### src/rtl/hdr_pkg.sv
// Shared types and defaults for the HDR exposure-stream aligner.
package hdr_pkg;

  localparam int unsigned HDR_DATA_W_DEF     = 32;
  localparam int unsigned HDR_FIFO_DEPTH_DEF = 16;
  localparam int unsigned HDR_CNT_W_DEF      = 16;

  typedef enum logic {ST_SYNC, ST_RUN} align_state_t;

  typedef struct packed {
    logic                      sop;
    logic                      eop;
    logic [HDR_DATA_W_DEF-1:0] data;
  } hdr_beat_t;

endpackage

### src/rtl/sync_fifo_fwft.sv
// First-word-fall-through FIFO; head word is valid on rdata whenever !empty.
module sync_fifo_fwft #(
  parameter int unsigned W     = 34,
  parameter int unsigned DEPTH = 16
) (
  input  logic         clk,
  input  logic         rst,
  input  logic         wr,
  input  logic [W-1:0] wdata,
  input  logic         rd,
  output logic [W-1:0] rdata,
  output logic         empty,
  output logic         full
);

  localparam int unsigned AW = $clog2(DEPTH);
  localparam int unsigned CW = AW + 1;

  logic [W-1:0]  mem_q [DEPTH];
  logic [AW-1:0] wr_ptr_q, rd_ptr_q;
  logic [CW-1:0] count_q, count_d;
  logic          full_q;
  logic          push, pop;

  assign push = wr && !full_q;
  assign pop  = rd && (count_q != '0);

  always_comb begin
    count_d = count_q + CW'(push) - CW'(pop);
  end

  // Full is registered from the next occupancy so ready upstream is a flop.
  always_ff @(posedge clk) begin
    if (rst) begin
      wr_ptr_q <= '0;
      rd_ptr_q <= '0;
      count_q  <= '0;
      full_q   <= 1'b0;
    end else begin
      if (push) wr_ptr_q <= wr_ptr_q + AW'(1);
      if (pop)  rd_ptr_q <= rd_ptr_q + AW'(1);
      count_q <= count_d;
      full_q  <= (count_d == CW'(DEPTH));
    end
  end

  always_ff @(posedge clk) begin
    if (push) mem_q[wr_ptr_q] <= wdata;
  end

  assign rdata = mem_q[rd_ptr_q];
  assign empty = (count_q == '0);
  assign full  = full_q;

endmodule

### src/rtl/hdr_stream_aligner.sv
// Buffers short/long exposure streams and emits them as one pixel-locked paired stream,
// dropping beats until both heads sit on start-of-frame and resyncing on sop/eop disagreement.
module hdr_stream_aligner
  import hdr_pkg::*;
#(
  parameter int unsigned DATA_WIDTH = HDR_DATA_W_DEF,
  parameter int unsigned FIFO_DEPTH = HDR_FIFO_DEPTH_DEF,
  parameter int unsigned CNT_W      = HDR_CNT_W_DEF
) (
  input  logic                  clk,
  input  logic                  rst,
  input  logic                  asi_snk_0_valid_i,
  output logic                  asi_snk_0_ready_o,
  input  logic [DATA_WIDTH-1:0] asi_snk_0_data_i,
  input  logic                  asi_snk_0_startofpacket_i,
  input  logic                  asi_snk_0_endofpacket_i,
  input  logic                  asi_snk_1_valid_i,
  output logic                  asi_snk_1_ready_o,
  input  logic [DATA_WIDTH-1:0] asi_snk_1_data_i,
  input  logic                  asi_snk_1_startofpacket_i,
  input  logic                  asi_snk_1_endofpacket_i,
  output logic                  aso_src_valid_o,
  input  logic                  aso_src_ready_i,
  output logic [DATA_WIDTH-1:0] aso_src_data_0_o,
  output logic [DATA_WIDTH-1:0] aso_src_data_1_o,
  output logic                  aso_src_startofpacket_o,
  output logic                  aso_src_endofpacket_o,
  output logic                  sync_err_o,
  output logic [CNT_W-1:0]      drop_cnt_o,
  output logic [CNT_W-1:0]      frame_cnt_o
);

  localparam int unsigned BEAT_W = DATA_WIDTH + 2;
  localparam int unsigned SUM_W  = CNT_W + 1;

  typedef struct packed {
    logic                  sop;
    logic                  eop;
    logic [DATA_WIDTH-1:0] data;
  } beat_t;

  beat_t        wbeat0, wbeat1, head0, head1;
  logic         empty0, empty1, full0, full1;
  logic         wr0, wr1, pop0, pop1;
  logic         drop0, drop1, frame_inc, valid_c, err_c;
  align_state_t state_q, state_d;
  logic [CNT_W-1:0] drop_cnt_q, drop_cnt_d, frame_cnt_q;
  logic [SUM_W-1:0] drop_sum;

  assign asi_snk_0_ready_o = !full0 && !rst;
  assign asi_snk_1_ready_o = !full1 && !rst;
  assign wr0 = asi_snk_0_valid_i && asi_snk_0_ready_o;
  assign wr1 = asi_snk_1_valid_i && asi_snk_1_ready_o;
  assign wbeat0 = {asi_snk_0_startofpacket_i, asi_snk_0_endofpacket_i, asi_snk_0_data_i};
  assign wbeat1 = {asi_snk_1_startofpacket_i, asi_snk_1_endofpacket_i, asi_snk_1_data_i};

  sync_fifo_fwft #(.W(BEAT_W), .DEPTH(FIFO_DEPTH)) u_fifo_0 (
    .clk(clk), .rst(rst), .wr(wr0), .wdata(wbeat0),
    .rd(pop0), .rdata(head0), .empty(empty0), .full(full0)
  );

  sync_fifo_fwft #(.W(BEAT_W), .DEPTH(FIFO_DEPTH)) u_fifo_1 (
    .clk(clk), .rst(rst), .wr(wr1), .wdata(wbeat1),
    .rd(pop1), .rdata(head1), .empty(empty1), .full(full1)
  );

  // Next-state and pop control; a channel already at sop is held while the other catches up.
  always_comb begin
    state_d   = state_q;
    pop0      = 1'b0;
    pop1      = 1'b0;
    drop0     = 1'b0;
    drop1     = 1'b0;
    frame_inc = 1'b0;
    valid_c   = 1'b0;
    err_c     = 1'b0;
    case (state_q)
      ST_SYNC: begin
        drop0 = !empty0 && !head0.sop;
        drop1 = !empty1 && !head1.sop;
        pop0  = drop0;
        pop1  = drop1;
        if (!empty0 && !empty1 && head0.sop && head1.sop) state_d = ST_RUN;
      end
      ST_RUN: begin
        if (!empty0 && !empty1) begin
          if ((head0.sop == head1.sop) && (head0.eop == head1.eop)) begin
            valid_c = 1'b1;
            if (aso_src_ready_i) begin
              pop0      = 1'b1;
              pop1      = 1'b1;
              frame_inc = head0.eop;
            end
          end else begin
            err_c   = 1'b1;
            state_d = ST_SYNC;
          end
        end
      end
      default: state_d = ST_SYNC;
    endcase
    if (rst) begin
      pop0    = 1'b0;
      pop1    = 1'b0;
      valid_c = 1'b0;
      err_c   = 1'b0;
    end
  end

  always_comb begin
    drop_sum   = {1'b0, drop_cnt_q} + SUM_W'(drop0) + SUM_W'(drop1);
    drop_cnt_d = drop_sum[CNT_W] ? '1 : drop_sum[CNT_W-1:0];
  end

  always_ff @(posedge clk) begin
    if (rst) begin
      state_q     <= ST_SYNC;
      drop_cnt_q  <= '0;
      frame_cnt_q <= '0;
    end else begin
      state_q     <= state_d;
      drop_cnt_q  <= drop_cnt_d;
      frame_cnt_q <= frame_cnt_q + CNT_W'(frame_inc);
    end
  end

  assign aso_src_valid_o         = valid_c;
  assign aso_src_data_0_o        = head0.data;
  assign aso_src_data_1_o        = head1.data;
  assign aso_src_startofpacket_o = head0.sop;
  assign aso_src_endofpacket_o   = head0.eop;
  assign sync_err_o              = err_c;
  assign drop_cnt_o              = drop_cnt_q;
  assign frame_cnt_o             = frame_cnt_q;

endmodule

### config.mk
export PLATFORM = ihp-sg13g2
export DESIGN_NAME = hdr_stream_aligner
export DESIGN_NICKNAME = d
export VERILOG_FILES = /design/src/rtl/hdr_pkg.sv /design/src/rtl/sync_fifo_fwft.sv /design/src/rtl/hdr_stream_aligner.sv
export SDC_FILE = /design/constraint.sdc
export NUM_CORES = 1
export LEC_CHECK = 0
export BUFFER_PORTS_ARGS = -buffer_cell sg13g2_buf_2
export CAP_MARGIN = 10
export CORE_ASPECT_RATIO = 0.5
export CORE_MARGIN = 22
export CORE_UTILIZATION = 46
export DETAILED_ROUTE_END_ITERATION = 12
export HOLD_SLACK_MARGIN = 0.02
export PLACE_DENSITY = 0.69
export SETUP_SLACK_MARGIN = 0.2
export SLEW_MARGIN = 20
export SYNTH_ARGS = -nofsm -noshare
export SYNTH_HDL_FRONTEND = slang
export SYNTH_HIERARCHICAL = 1
export SYNTH_SLANG_ARGS = --single-unit
export TNS_END_PERCENT = 50
### constraint.sdc
create_clock -name clk -period 2.6 [get_ports clk]
set_input_delay 0.52 -clock clk [delete_from_list [all_inputs] [get_ports clk]]
set_output_delay 0.52 -clock clk [all_outputs]
set_load 0.03 [all_outputs]
Word level (Yosys, flattened, before mapping). Memories as Yosys holds them, arrays and structs flattened. A register that Yosys moved wholly into a read port is not among the register bits. Index checks and enable logic that the tools add are counted. W data, S select, Z words.

$add $sub $neg: 11. Multiply operators: 0. Divide/modulo/power cells: 0. Order comparisons: 0. Eq/ne operators: 4. Shifts and indexed selects: 0. Multiplexer cells: 33. Bitwise operators: 1. Reductions and logical operators: 25.

Operator list (number): $mux W1 (25); $add A16 B1 Y17 (1); $add A17 B1 Y17 (1); $add A16 B1 Y16 (1); $add A4 B1 Y4 const B (4); $mux W16 (1); $mux W4 (4); $logic_and A1 B1 Y1 (14); $add A5 B1 Y5 (2); $eq A5 B5 Y1 const B (2); $logic_not A5 Y1 (2); $reduce_bool A5 Y1 (2); $sub A5 B1 Y5 (2); $logic_not A1 Y1 (7); $pmux W1 S2 (3); $eq A1 B1 Y1 (2); $not A1 Y1 (1).

Bits in registers: 61. Bits in latches: 0. Bits in writable memories: 1088. ROM bits: 0. Input port bits: 73. Word-level logic and storage cells: 87. Memories: 2.

Memories: u_fifo_0.mem_q (depth 16, bits a word 34, rd ports 1, clocked after memory_dff 1, write ports 1, line sync_fifo_fwft.sv:19) `logic [W-1:0] mem_q [DEPTH];`; u_fifo_1.mem_q (depth 16, bits a word 34, rd ports 1, clocked after memory_dff 1, write ports 1, line sync_fifo_fwft.sv:19).

Logic depth before layout (Yosys ltp). Gate-level depths: netlist of run 1.

Word-level depth: 9. Depth in mapped cells: 17.

By module. Netlist of run 1, hierarchy kept.

Modules (own cells, without submodules): sync_fifo_fwft (u_fifo_0) (instances 1, cells each 1644, area an instance 47607.2 µm²); sync_fifo_fwft (u_fifo_1) (instances 1, cells each 1641, area an instance 47327.9 µm²); hdr_stream_aligner (instances 1, cells each 208, area an instance 3356.6 µm²).

Worst setup path before layout of run 1. No wires, ideal clock.

Path type: flip-flop to flip-flop. From: register (tool-made name). To: register u_fifo_0.count_q[2]. Library setup time: 0.126 ns. Arrival: 2.461 ns. Required time: 2.474 ns. Path slack: 0.013 ns. Cell stages (with the launch flop): 17. Path through: dfrbpq_1 buf_2 buf_4 buf_4 mux4_1 a22oi_1 nand2_1 xnor2_1 nand4_1 buf_1 or2_1 a21oi_1 buf_2 nand2b_1 or4_1 a21o_1 a21oi_1.

RTL lines: end signal: assignment (line sync_fifo_fwft.sv:42) `count_q <= count_d;`; end: declaration (line sync_fifo_fwft.sv:21) `logic [CW-1:0] count_q, count_d;`.

==> results of run 1 <==
==> metal layers <==
layer,track usage,vias to the layer above,part of all wire
Metal1,-,16189,-
Metal2,0.209,14529,0.53
Metal3,0.149,288,0.46
Metal4,0.000509,0,0.011
Metal5,0,-,0
==> registers in the layout, indices dropped and copies added (netlist names), named ones only <==
register,cells
drop_cnt_o,16
frame_cnt_o,16
state_q,1
u_fifo_0/count_q,5
u_fifo_0/full,1
u_fifo_0/mem_q,544
u_fifo_0/rd_ptr_q,4
u_fifo_0/wr_ptr_q,4
u_fifo_1/count_q,5
u_fifo_1/full,1
u_fifo_1/mem_q,544
u_fifo_1/rd_ptr_q,4
u_fifo_1/wr_ptr_q,4
==> critical path, stage by stage (launching register included) <==
cell and delay, ns:
dfrbpq_2 0.20, buf_1 0.09, buf_1 0.13, buf_2 0.17
buf_4 0.17, mux4_1 0.15, a22oi_1 0.13, nand2_1 0.12
buf_2 0.14
==> repair_timing <==
item,in CTS,in global routing
pin swaps,6,15
endpoints found under the setup margin,68,73
resized for setup,204,56
setup buffers,6,14
==> power groups by stage <==
stage	Sequential (mW)	Combinational [mW]	Clock, mW
floorplan	25.9	1.87	0
global placement	26.0	2.42	0
detailed placement	26.0	2.44	0
CTS	25.8	2.49	17.5
global route	25.9	2.74	18.2
finish	25.8	2.50	17.4
==> cell usage after synthesis (3+ instances only) <==
master    instances
mux2_2            4
or3_1             5
or2_1            10
buf_4            58
nor2_1           54
nand4_1          13
nand3_1          19
and3_1            4
nor2b_1          13
nand3b_1          3
nand2_2           5
nor2b_2           3
dfrbpq_1       1157
and2_1            6
nand2b_1          9
nor4_2            8
tiehi             3
nor3_1           16
mux2_1         1094
o21ai_1          13
buf_2            43
a21oi_1          29
nand2_1          80
mux4_1          272
buf_8           100
inv_1            25
buf_1           190
nor2_2           15
a22oi_1         138
buf_16           18
nor3_2            4
a21o_1            5
nor4_1           24
and4_1            4
xnor2_1          38
==> final cells by class <==
class / instances / area share
flip-flops and latches: 1157 / 0.481
clock buffers: 210 / 0.0806
multi-input cells: 1897 / 0.303
tie cells: 1157 / 0.0713
repair buffers: 706 / 0.0623
inverters: 27 / 0.00129
==> stage by stage <==
step,hold slack [ns],total power [mW],cells
floorplan,0.297,27.7,4647
detailed placement,0.309,28.5,4924
finish,0.286,45.7,5154
CTS,0.126,45.9,5140
global placement,0.306,28.4,4924
global route,0.108,46.8,5154
==> path summary, 6_finish.rpt <==
check / endpoint / from / depth (start not counted) / slack, ns
setup reg to reg: u_fifo_1/count_q[2] / register / 13 / 0.36
setup / recovery: aso_src_data_0_o[6] / register / 8 / 0.35
hold reg to reg: u_fifo_0/mem_q[10][13] / u_fifo_0/mem_q[10][13] / 1 / 0.31
hold / removal: u_fifo_0/mem_q[7][20] / asi_snk_0_data_i[20] / 2 / 0.29
==> cells by family after synthesis <==
logic type	synth area share
xor gates and xnor gates	0.00576
muxes	0.308
AOI/OAI and AO/OA	0.0200
other	0.000222
buffers and inverters	0.0604
DFF	0.577
and+or+nand+nor	0.0287
==> impl_metrics.py, run 1 <==
metrics = {
    "finish": {
        "multi_input_area_sq_um": 35800,
        "layout_commonest_cell": "tiehi",
        "n_fill_cell": 10327,
        "n_antenna_cell": 0,
        "final_area_sq_um": 118000,
        "regArea_sq_um": 56700,
        "fin_nets": 5213,
        "syn2layout_area_growth_pct": 19.9,
        "final_cell_mix": "tiehi (1157), dfrbpq_1 (1153), mux2_1 (1094), buf_1 (289), buf_2 (281)",
        "postLayoutCoreUtil": 0.555,
        "drive_gt1_frac": 0.136,
    },
    "die": {
        "initial_core_util": 0.463,
        "fp.dieH_um": 371,
        "ios": 175,
        "fp.dieArea_sq_um": 259000,
        "die_width_um": 698,
        "num_rows": 86,
        "tap_cells": 0,
        "core_area_sq_um": 212000,
    },
    "worst_hold_path": {
        "hold_path.class": "input port to register",
    },
    "routing": {
        "ant_nets": 0,
        "via_count": 31006,
        "wl_metal4_mm": 1.97,
        "wl_mm": 180,
        "dr_wl_metal3_mm": 81.9,
        "firstDrtPassIters": 5,
        "wire_per_inst_um": 34.9,
        "route.detailed.drc": 0,
        "drt_iter0_markers": 1180,
        "viasPerCell": 6.02,
        "wl_metal2_mm": 95.9,
    },
    "grt": {
        "grt_pass1_wl_mm": 269,
        "grt_max_degree": 17,
        "grt_use_total": 0.0882,
        "antenna_found_initial": 0,
        "overflow": 0,
        "grt_pass1_vias": 34610,
    },
    "clock_tree": {
        "cts_tree": "built",
        "numCtsBuffers": 194,
        "postCtsHoldBufs": 0,
        "clkSinkCount": 1157,
        "ctsLongestPathBuffers": 4,
        "root_buffer": "buf_16",
        "clk_latency_ns": 0.44,
        "cts.reportedPaths.clkPinSlew_ns": 0.03,
        "cts-htree-levels": 5,
    },
    "sta": {
        "min_period_ns": 2.25,
        "drv_fanout": 1,
        "min_period_over_period": 0.865,
        "fin_tns_setup_ns": 0,
        "setup_viol": 0,
        "finClkSkew_ns": 0.0247,
        "rsz0062_at_grt": "true",
        "layout_setup_ws_ns": 0.350,
        "fmax_mhz": 444,
        "tightest_slew_ns": 0.471,
        "hold_viol_final": 0,
        "slew_headroom": 0.812,
        "slew_viol_final": 0,
    },
    "synthesis": {
        "netlist.top_cell.by_area": "dfrbpq_1",
        "yosysUniqueCellTypes": 43,
        "ys.flop_type": "dfrbpq_1",
        "ys_seq_area_frac": 0.577,
        "syn-instance-count": 3493,
        "ys_top_cells_by_area": "dfrbpq_1 (58%), mux2_1 (20%), mux4_1 (11%)",
        "yosysWarnings": 5,
        "synth-seq-cells": 1157,
        "synth.top_cell.area_share": 0.577,
        "syn_area_per_cell_sq_um": 28.1,
        "netlist_area_sq_um": 98300,
    },
    "critical_path": {
        "worst-path-max-fanout": 8,
        "worst-setup-path-type": "register to output port",
        "startpoint_type": "register",
        "end_kind": "output port",
        "crit_required_ns": 2.08,
        "critPathArrivalTime_ns": 1.73,
    },
    "outcome": {
        "violations": "fanout limit",
        "status": "complete, but fails checks",
    },
    "placed_design": {
        "hpwl_mm": 130,
        "detailedPlace.worstSlack_ns": 0.106,
        "placed_area_sq_um": 107000,
        "io_buffer_count": 174,
        "place.gp.congestion": 0.469,
    },
    "power": {
        "p_comb_frac": 0.055,
        "clock_power_share": 0.380,
        "powerDensity_nw_per_um2": 388,
        "p_sw_frac": 0.159,
        "seq_power_share": 0.566,
        "p_leak_nw": 6810,
        "cellInternalPower_mw": 38.4,
        "ir_drop_uv": 6070,
        "power_switching_mw": 7.24,
    },
    "flow_run": {
        "drv_cap": 0,
    },
}
Note: power is estimated with default switching activity, not from simulation.
==> run 2: changes to the inputs <==
--- a/config.mk
+++ b/config.mk
@@ -12,7 +12,7 @@
 export CORE_UTILIZATION = 46
 export DETAILED_ROUTE_END_ITERATION = 12
 export HOLD_SLACK_MARGIN = 0.02
-export PLACE_DENSITY = 0.69
+export PLACE_DENSITY = 0.66
 export SETUP_SLACK_MARGIN = 0.2
 export SLEW_MARGIN = 20
 export SYNTH_ARGS = -nofsm -noshare
==> constraint.sdc (replaced) <==
create_clock -name clk -period 2.2 [get_ports clk]
set_input_delay 0.44 -clock clk [delete_from_list [all_inputs] [get_ports clk]]
set_output_delay 0.44 -clock clk [all_outputs]
set_load 0.03 [all_outputs]
==> impl_metrics.py, run 2 (synthesis results as in run 1) <==
metrics = {
    "outcome": {
        "status": "complete, but fails checks",
        "violations": "fanout limit, setup timing",
    },
    "critical_path": {
        "rr_worst_depth": 16,
        "cp_slowest_stage_delay_ns": 0.23,
        "r2r_slack_ns": -0.04,
        "worst-setup-path-type": "register to register",
        "reg2reg_to": "u_fifo_1/count_q[2]",
        "cpLargestDelayFamily": "simple AND/OR/NAND/NOR gates",
        "critPathArrivalTime_ns": 2.53,
        "startpoint_type": "register",
        "critical_path.cell_chain": "buf_1 -> buf_8 -> mux4_1 -> a22oi_1 -> nand2_2 -> xnor2_1 -> buf_1 -> buf_1 -> buf_1 -> nand4_1 -> or2_1 -> a21oi_2 -> nand2b_1 -> or4_2 -> and3_1 -> nor3_1",
        "worst-path-max-fanout": 5,
        "cp_slowest_cell": "mux4_1",
        "critical_path_buf_inv_count": 5,
        "crit_required_ns": 2.49,
        "cpMostUsedCell": "buf_1",
        "end_kind": "register",
    },
    "sta": {
        "setup_viol": 16,
        "tightest_slew_ns": 0.425,
        "min_period_over_period": 1.02,
        "hold_viol_final": 0,
        "fmax_mhz": 447,
        "finClkSkew_ns": 0.0229,
        "slew_viol_final": 0,
        "worst_hold_slack_ns": 0.207,
        "slew_headroom": 0.830,
        "fin_tns_setup_ns": -0.253,
        "drv_fanout": 1,
        "layout_setup_ws_ns": -0.0365,
        "rsz0062_at_grt": "true",
        "min_period_ns": 2.24,
    },
    "finish": {
        "final_cells": 5196,
        "n_antenna_cell": 0,
        "top_regs": "u_fifo_0/mem_q: 544 flops, u_fifo_1/mem_q: 544 flops",
        "multi_input_area_sq_um": 36100,
        "final_area_sq_um": 121000,
        "n_fill_cell": 10118,
        "regArea_sq_um": 56700,
        "layout_commonest_cell": "tiehi",
        "postLayoutCoreUtil": 0.571,
        "final_cell_mix": "tiehi (1157), dfrbpq_1 (1153), mux2_1 (1094), mux4_1 (272), buf_16 (253)",
        "drive_gt1_frac": 0.164,
        "fin_nets": 5255,
        "syn2layout_area_growth_pct": 23.4,
    },
    "grt": {
        "grt_use_total": 0.0897,
        "grt_pass1_vias": 34906,
        "overflow": 0,
        "grt_pass1_wl_mm": 274,
        "grt_max_degree": 17,
        "antenna_found_initial": 0,
    },
    "power": {
        "seq_power_share": 0.561,
        "total_power_mw": 54.4,
        "p_leak_nw": 6690,
        "cellInternalPower_mw": 45.7,
        "ir_drop_uv": 16900,
        "power_switching_mw": 8.68,
        "powerDensity_nw_per_um2": 448,
        "clock_power_share": 0.378,
        "p_sw_frac": 0.160,
        "p_comb_frac": 0.061,
    },
    "placed_design": {
        "io_buffer_count": 174,
        "dp_cells": 4924,
        "hpwl_mm": 131,
        "placed_area_sq_um": 107000,
        "detailedPlace.worstSlack_ns": 0.00159,
        "place.gp.congestion": 0.464,
    },
    "clock_tree": {
        "cts-htree-levels": 5,
        "postCtsHoldBufs": 0,
        "root_buffer": "buf_16",
        "clkSinkCount": 1157,
        "ctsLongestPathBuffers": 4,
        "clk_latency_ns": 0.44,
        "numCtsBuffers": 194,
        "cts_tree": "built",
        "cts.reportedPaths.clkPinSlew_ns": 0.03,
    },
    "die": {
        "die_width_um": 698,
        "fp.dieArea_sq_um": 259000,
        "fp.dieH_um": 371,
        "tap_cells": 0,
        "ios": 175,
        "initial_core_util": 0.463,
        "num_rows": 86,
        "core_area_sq_um": 212000,
    },
    "routing": {
        "wl_mm": 183,
        "ant_nets": 0,
        "via_count": 31084,
        "firstDrtPassIters": 5,
        "wire_per_inst_um": 35.3,
        "drt_iter0_markers": 1126,
        "route.detailed.drc": 0,
        "viasPerCell": 5.98,
    },
    "worst_hold_path": {
        "min_to": "u_fifo_0/mem_q[10][17]",
        "hold_depth": 2,
        "hold_path.class": "input port to register",
        "min-delay-start": "asi_snk_0_data_i[17]",
    },
    "flow_run": {
        "drv_cap": 0,
    },
}
run 2: changes by cell type in the layout (fill, tap and decap cells not counted), sizes merged:
cell | previous run | this run
buf | 916 | 958
run 2: cell type report:
class,instances,share of cell area
Multi-Input combinational cell,1897,0.298
Inverter,27,0.00130
Sequential cell,1157,0.467
Clock buffer,210,0.0783
Timing Repair Buffer,748,0.0863
Tie cell,1157,0.0692
run 2: metal layers:
layer / global-route usage / vias up / wire length, um
Metal5: 0 / - / 0
Metal3: 0.151 / 221 / 83200
Metal4: 0.000286 / 0 / 1650
Metal1: - / 16275 / -
Metal2: 0.213 / 14588 / 98300
run 2: worst max-delay path by stage:
stage	startpoint	end	slack, ns	cells after the start
3_3_place_gp	register	aso_src_data_1_o[9]	0.02	7
2_1_floorplan	register	u_fifo_0/count_q[2]	-0.12	16
3_5_place_dp	register	register	0.002	11
4_1_cts	register	aso_src_valid_o	-0.1	8
5_1_grt	register	register	-0.21	16
6_report	register	u_fifo_1/count_q[2]	-0.04	16
run 2: timing repair:
item / 4_1_cts / 5_1_grt
pin swaps: 95 / 53
gates resized for setup: 486 / 71
setup buffers: 40 / 22
setup endpoints to repair: 113 / 128
run 2: power by group through the flow:
stage | clock, mW | sequential (mW) | combinational (mW)
after floorplan | 0 | 30.6 | 2.21
after global placement | 0 | 30.7 | 2.86
after detailed placement | 0 | 30.8 | 2.90
after CTS | 20.8 | 30.5 | 3.27
after global routing | 21.6 | 30.6 | 3.61
final | 20.6 | 30.5 | 3.31
==> run 3: changes to the inputs <==
--- a/config.mk
+++ b/config.mk
@@ -12,6 +12,7 @@
 export CORE_UTILIZATION = 46
 export DETAILED_ROUTE_END_ITERATION = 12
 export HOLD_SLACK_MARGIN = 0.02
+export MAX_ROUTING_LAYER = Metal4
 export PLACE_DENSITY = 0.66
 export SETUP_SLACK_MARGIN = 0.2
 export SLEW_MARGIN = 20
==> impl_metrics.py, run 3 (synthesis results as in run 1) <==
metrics = {
    "finish": {
        "n_antenna_cell": 0,
        "fin_nets": 5253,
        "layout_commonest_cell": "tiehi",
        "top_regs": "u_fifo_0/mem_q: 544 flops, u_fifo_1/mem_q: 544 flops",
        "final_cell_mix": "tiehi (1157), dfrbpq_1 (1153), mux2_1 (1094), mux4_1 (272), buf_1 (251)",
        "final_cells": 5194,
        "drive_gt1_frac": 0.164,
        "final_area_sq_um": 121000,
        "syn2layout_area_growth_pct": 23.4,
        "n_fill_cell": 10111,
    },
    "clock_tree": {
        "cts-htree-levels": 5,
        "cts_tree": "built",
        "numCtsBuffers": 194,
        "ctsLongestPathBuffers": 4,
        "root_buffer": "buf_16",
        "clkSinkCount": 1157,
        "postCtsHoldBufs": 0,
        "clk_latency_ns": 0.44,
        "cts.reportedPaths.clkPinSlew_ns": 0.02,
    },
    "sta": {
        "tightest_slew_ns": 0.418,
        "min_period_over_period": 1.03,
        "rsz0062_at_grt": "true",
        "slew_viol_final": 0,
        "setup_viol": 16,
        "fin_tns_setup_ns": -0.319,
        "min_period_ns": 2.26,
        "hold_viol_final": 0,
        "slew_headroom": 0.833,
        "fmax_mhz": 443,
        "layout_setup_ws_ns": -0.0575,
        "drv_fanout": 1,
        "finClkSkew_ns": 0.0224,
    },
    "critical_path": {
        "critPathArrivalTime_ns": 2.54,
        "end_kind": "register",
        "cp_slowest_stage_delay_ns": 0.23,
        "worst-setup-path-type": "register to register",
        "crit_required_ns": 2.48,
        "worst-path-max-fanout": 5,
        "cp_slowest_cell": "mux4_1",
        "startpoint_type": "register",
        "critical_path.cell_chain": "buf_1 -> buf_8 -> mux4_1 -> a22oi_1 -> nand2_2 -> xnor2_1 -> buf_1 -> buf_1 -> buf_1 -> nand4_1 -> or2_1 -> a21oi_2 -> and3_1 -> o21ai_1 -> buf_1 -> xnor2_1 -> nor2_2",
        "cpMostUsedCell": "buf_1",
    },
    "power": {
        "p_sw_frac": 0.159,
        "seq_power_share": 0.561,
        "p_leak_nw": 6690,
        "cellInternalPower_mw": 45.7,
        "clock_power_share": 0.377,
        "power_switching_mw": 8.67,
        "ir_drop_uv": 13100,
        "total_power_mw": 54.4,
        "p_comb_frac": 0.061,
        "powerDensity_nw_per_um2": 449,
    },
    "routing": {
        "viasPerCell": 5.97,
        "wl_metal4_mm": 1.44,
        "via_count": 31032,
        "drt_iter0_markers": 1089,
        "wl_mm": 183,
        "firstDrtPassIters": 5,
        "wire_per_inst_um": 35.3,
        "route.detailed.drc": 0,
        "ant_nets": 0,
        "dr_wl_metal3_mm": 83.4,
        "wl_metal2_mm": 98.3,
    },
    "grt": {
        "grt_max_degree": 17,
        "overflow": 0,
        "grt_pass1_vias": 35133,
        "grt_pass1_wl_mm": 274,
        "grt_use_total": 0.124,
        "antenna_found_initial": 0,
    },
    "outcome": {
        "status": "complete, but fails checks",
        "violations": "fanout limit, setup timing",
    },
    "die": {
        "tap_cells": 0,
        "core_area_sq_um": 212000,
        "die_width_um": 698,
        "ios": 175,
        "initial_core_util": 0.463,
        "fp.dieArea_sq_um": 259000,
        "fp.dieH_um": 371,
        "num_rows": 86,
    },
    "flow_run": {
        "drv_cap": 0,
    },
    "placed_design": {
        "hpwl_mm": 131,
        "placed_area_sq_um": 107000,
        "place.gp.congestion": 0.570,
        "dp_cells": 4924,
        "io_buffer_count": 174,
    },
    "worst_hold_path": {
        "hold_path.class": "input port to register",
    },
}
==> run 3: changes by cell type in the layout (fill, tap and decap cells not counted), moves of 2 or more <==
cell,previous run,this run
buf_2,218,216
nor4_1,12,9
buf_16,253,249
buf_8,141,154
a21oi_1,22,24
buf_4,94,86
nor4_2,20,23
a21oi_2,8,6
==> run 3: what timing repair did <==
action	in CTS	in global routing
resized for setup	486	76
pin swaps	95	65
gates cloned	0	0
setup buffers	40	20
endpoints found under the setup margin	113	128
==> run 3: worst max-delay path: cells and delay by family, from the launching register on <==
kind                      cells  cell delay (ns)
buffers and inverters         6             0.51
and+or+nand+nor               5             0.62
muxes                         1             0.23
xor gates and xnor gates      2             0.24
DFF                           1             0.20
AOI/OAI and AO/OA             3             0.32
==> run 3: layer usage <==
metal   vias to the layer above  track usage  share of wire
Metal1                    16257            -              -
Metal2                    14588        0.212           0.54
Metal3                      187        0.151           0.46
Metal4                        0     0.000653         0.0078
Metal5                        -            -              0
==> run 3: metrics by stage <==
step / worst slack (ns) / utilization / hold slack (ns)
floorplan: -0.121 / - / 0.297
global placement: 0.0220 / 0.506 / 0.304
detailed placement: 0.00159 / 0.506 / 0.309
CTS: -0.0995 / 0.568 / 0.0674
global route: -0.244 / 0.571 / 0.0468
finish: -0.0575 / 0.571 / 0.208
==> run 3: worst paths after layout <==
path | from | to | slack, ns | cells past startpoint
worst min-delay path | asi_snk_0_data_i[17] | u_fifo_0/mem_q[10][17] | 0.21 | 2
worst max register to register | register | register | -0.06 | 17
worst max-delay path | register | register | -0.06 | 17
worst min register to register | u_fifo_1/mem_q[11][15] | u_fifo_1/mem_q[11][15] | 0.31 | 1
==> run 3: area by class of cell <==
| type | count | area, sq um | area share |
|---|---|---|---|
| inverters | 27 | 152 | 0.00126 |
| tie cells | 1157 | 8400 | 0.0692 |
| clock buffers | 210 | 9500 | 0.0783 |
| multi-input cells | 1897 | 36100 | 0.298 |
| flip-flops and latches | 1157 | 56700 | 0.467 |
| repair buffers | 746 | 10500 | 0.0862 |
==> run 3: power groups by stage <==
stage | combinational, mW | clock (mW) | sequential, mW
3_3_place_gp | 2.86 | 0 | 30.7
3_5_place_dp | 2.90 | 0 | 30.8
4_1_cts | 3.27 | 20.8 | 30.5
5_1_grt | 3.64 | 21.5 | 30.6
6_report | 3.34 | 20.5 | 30.5
2_1_floorplan | 2.21 | 0 | 30.6
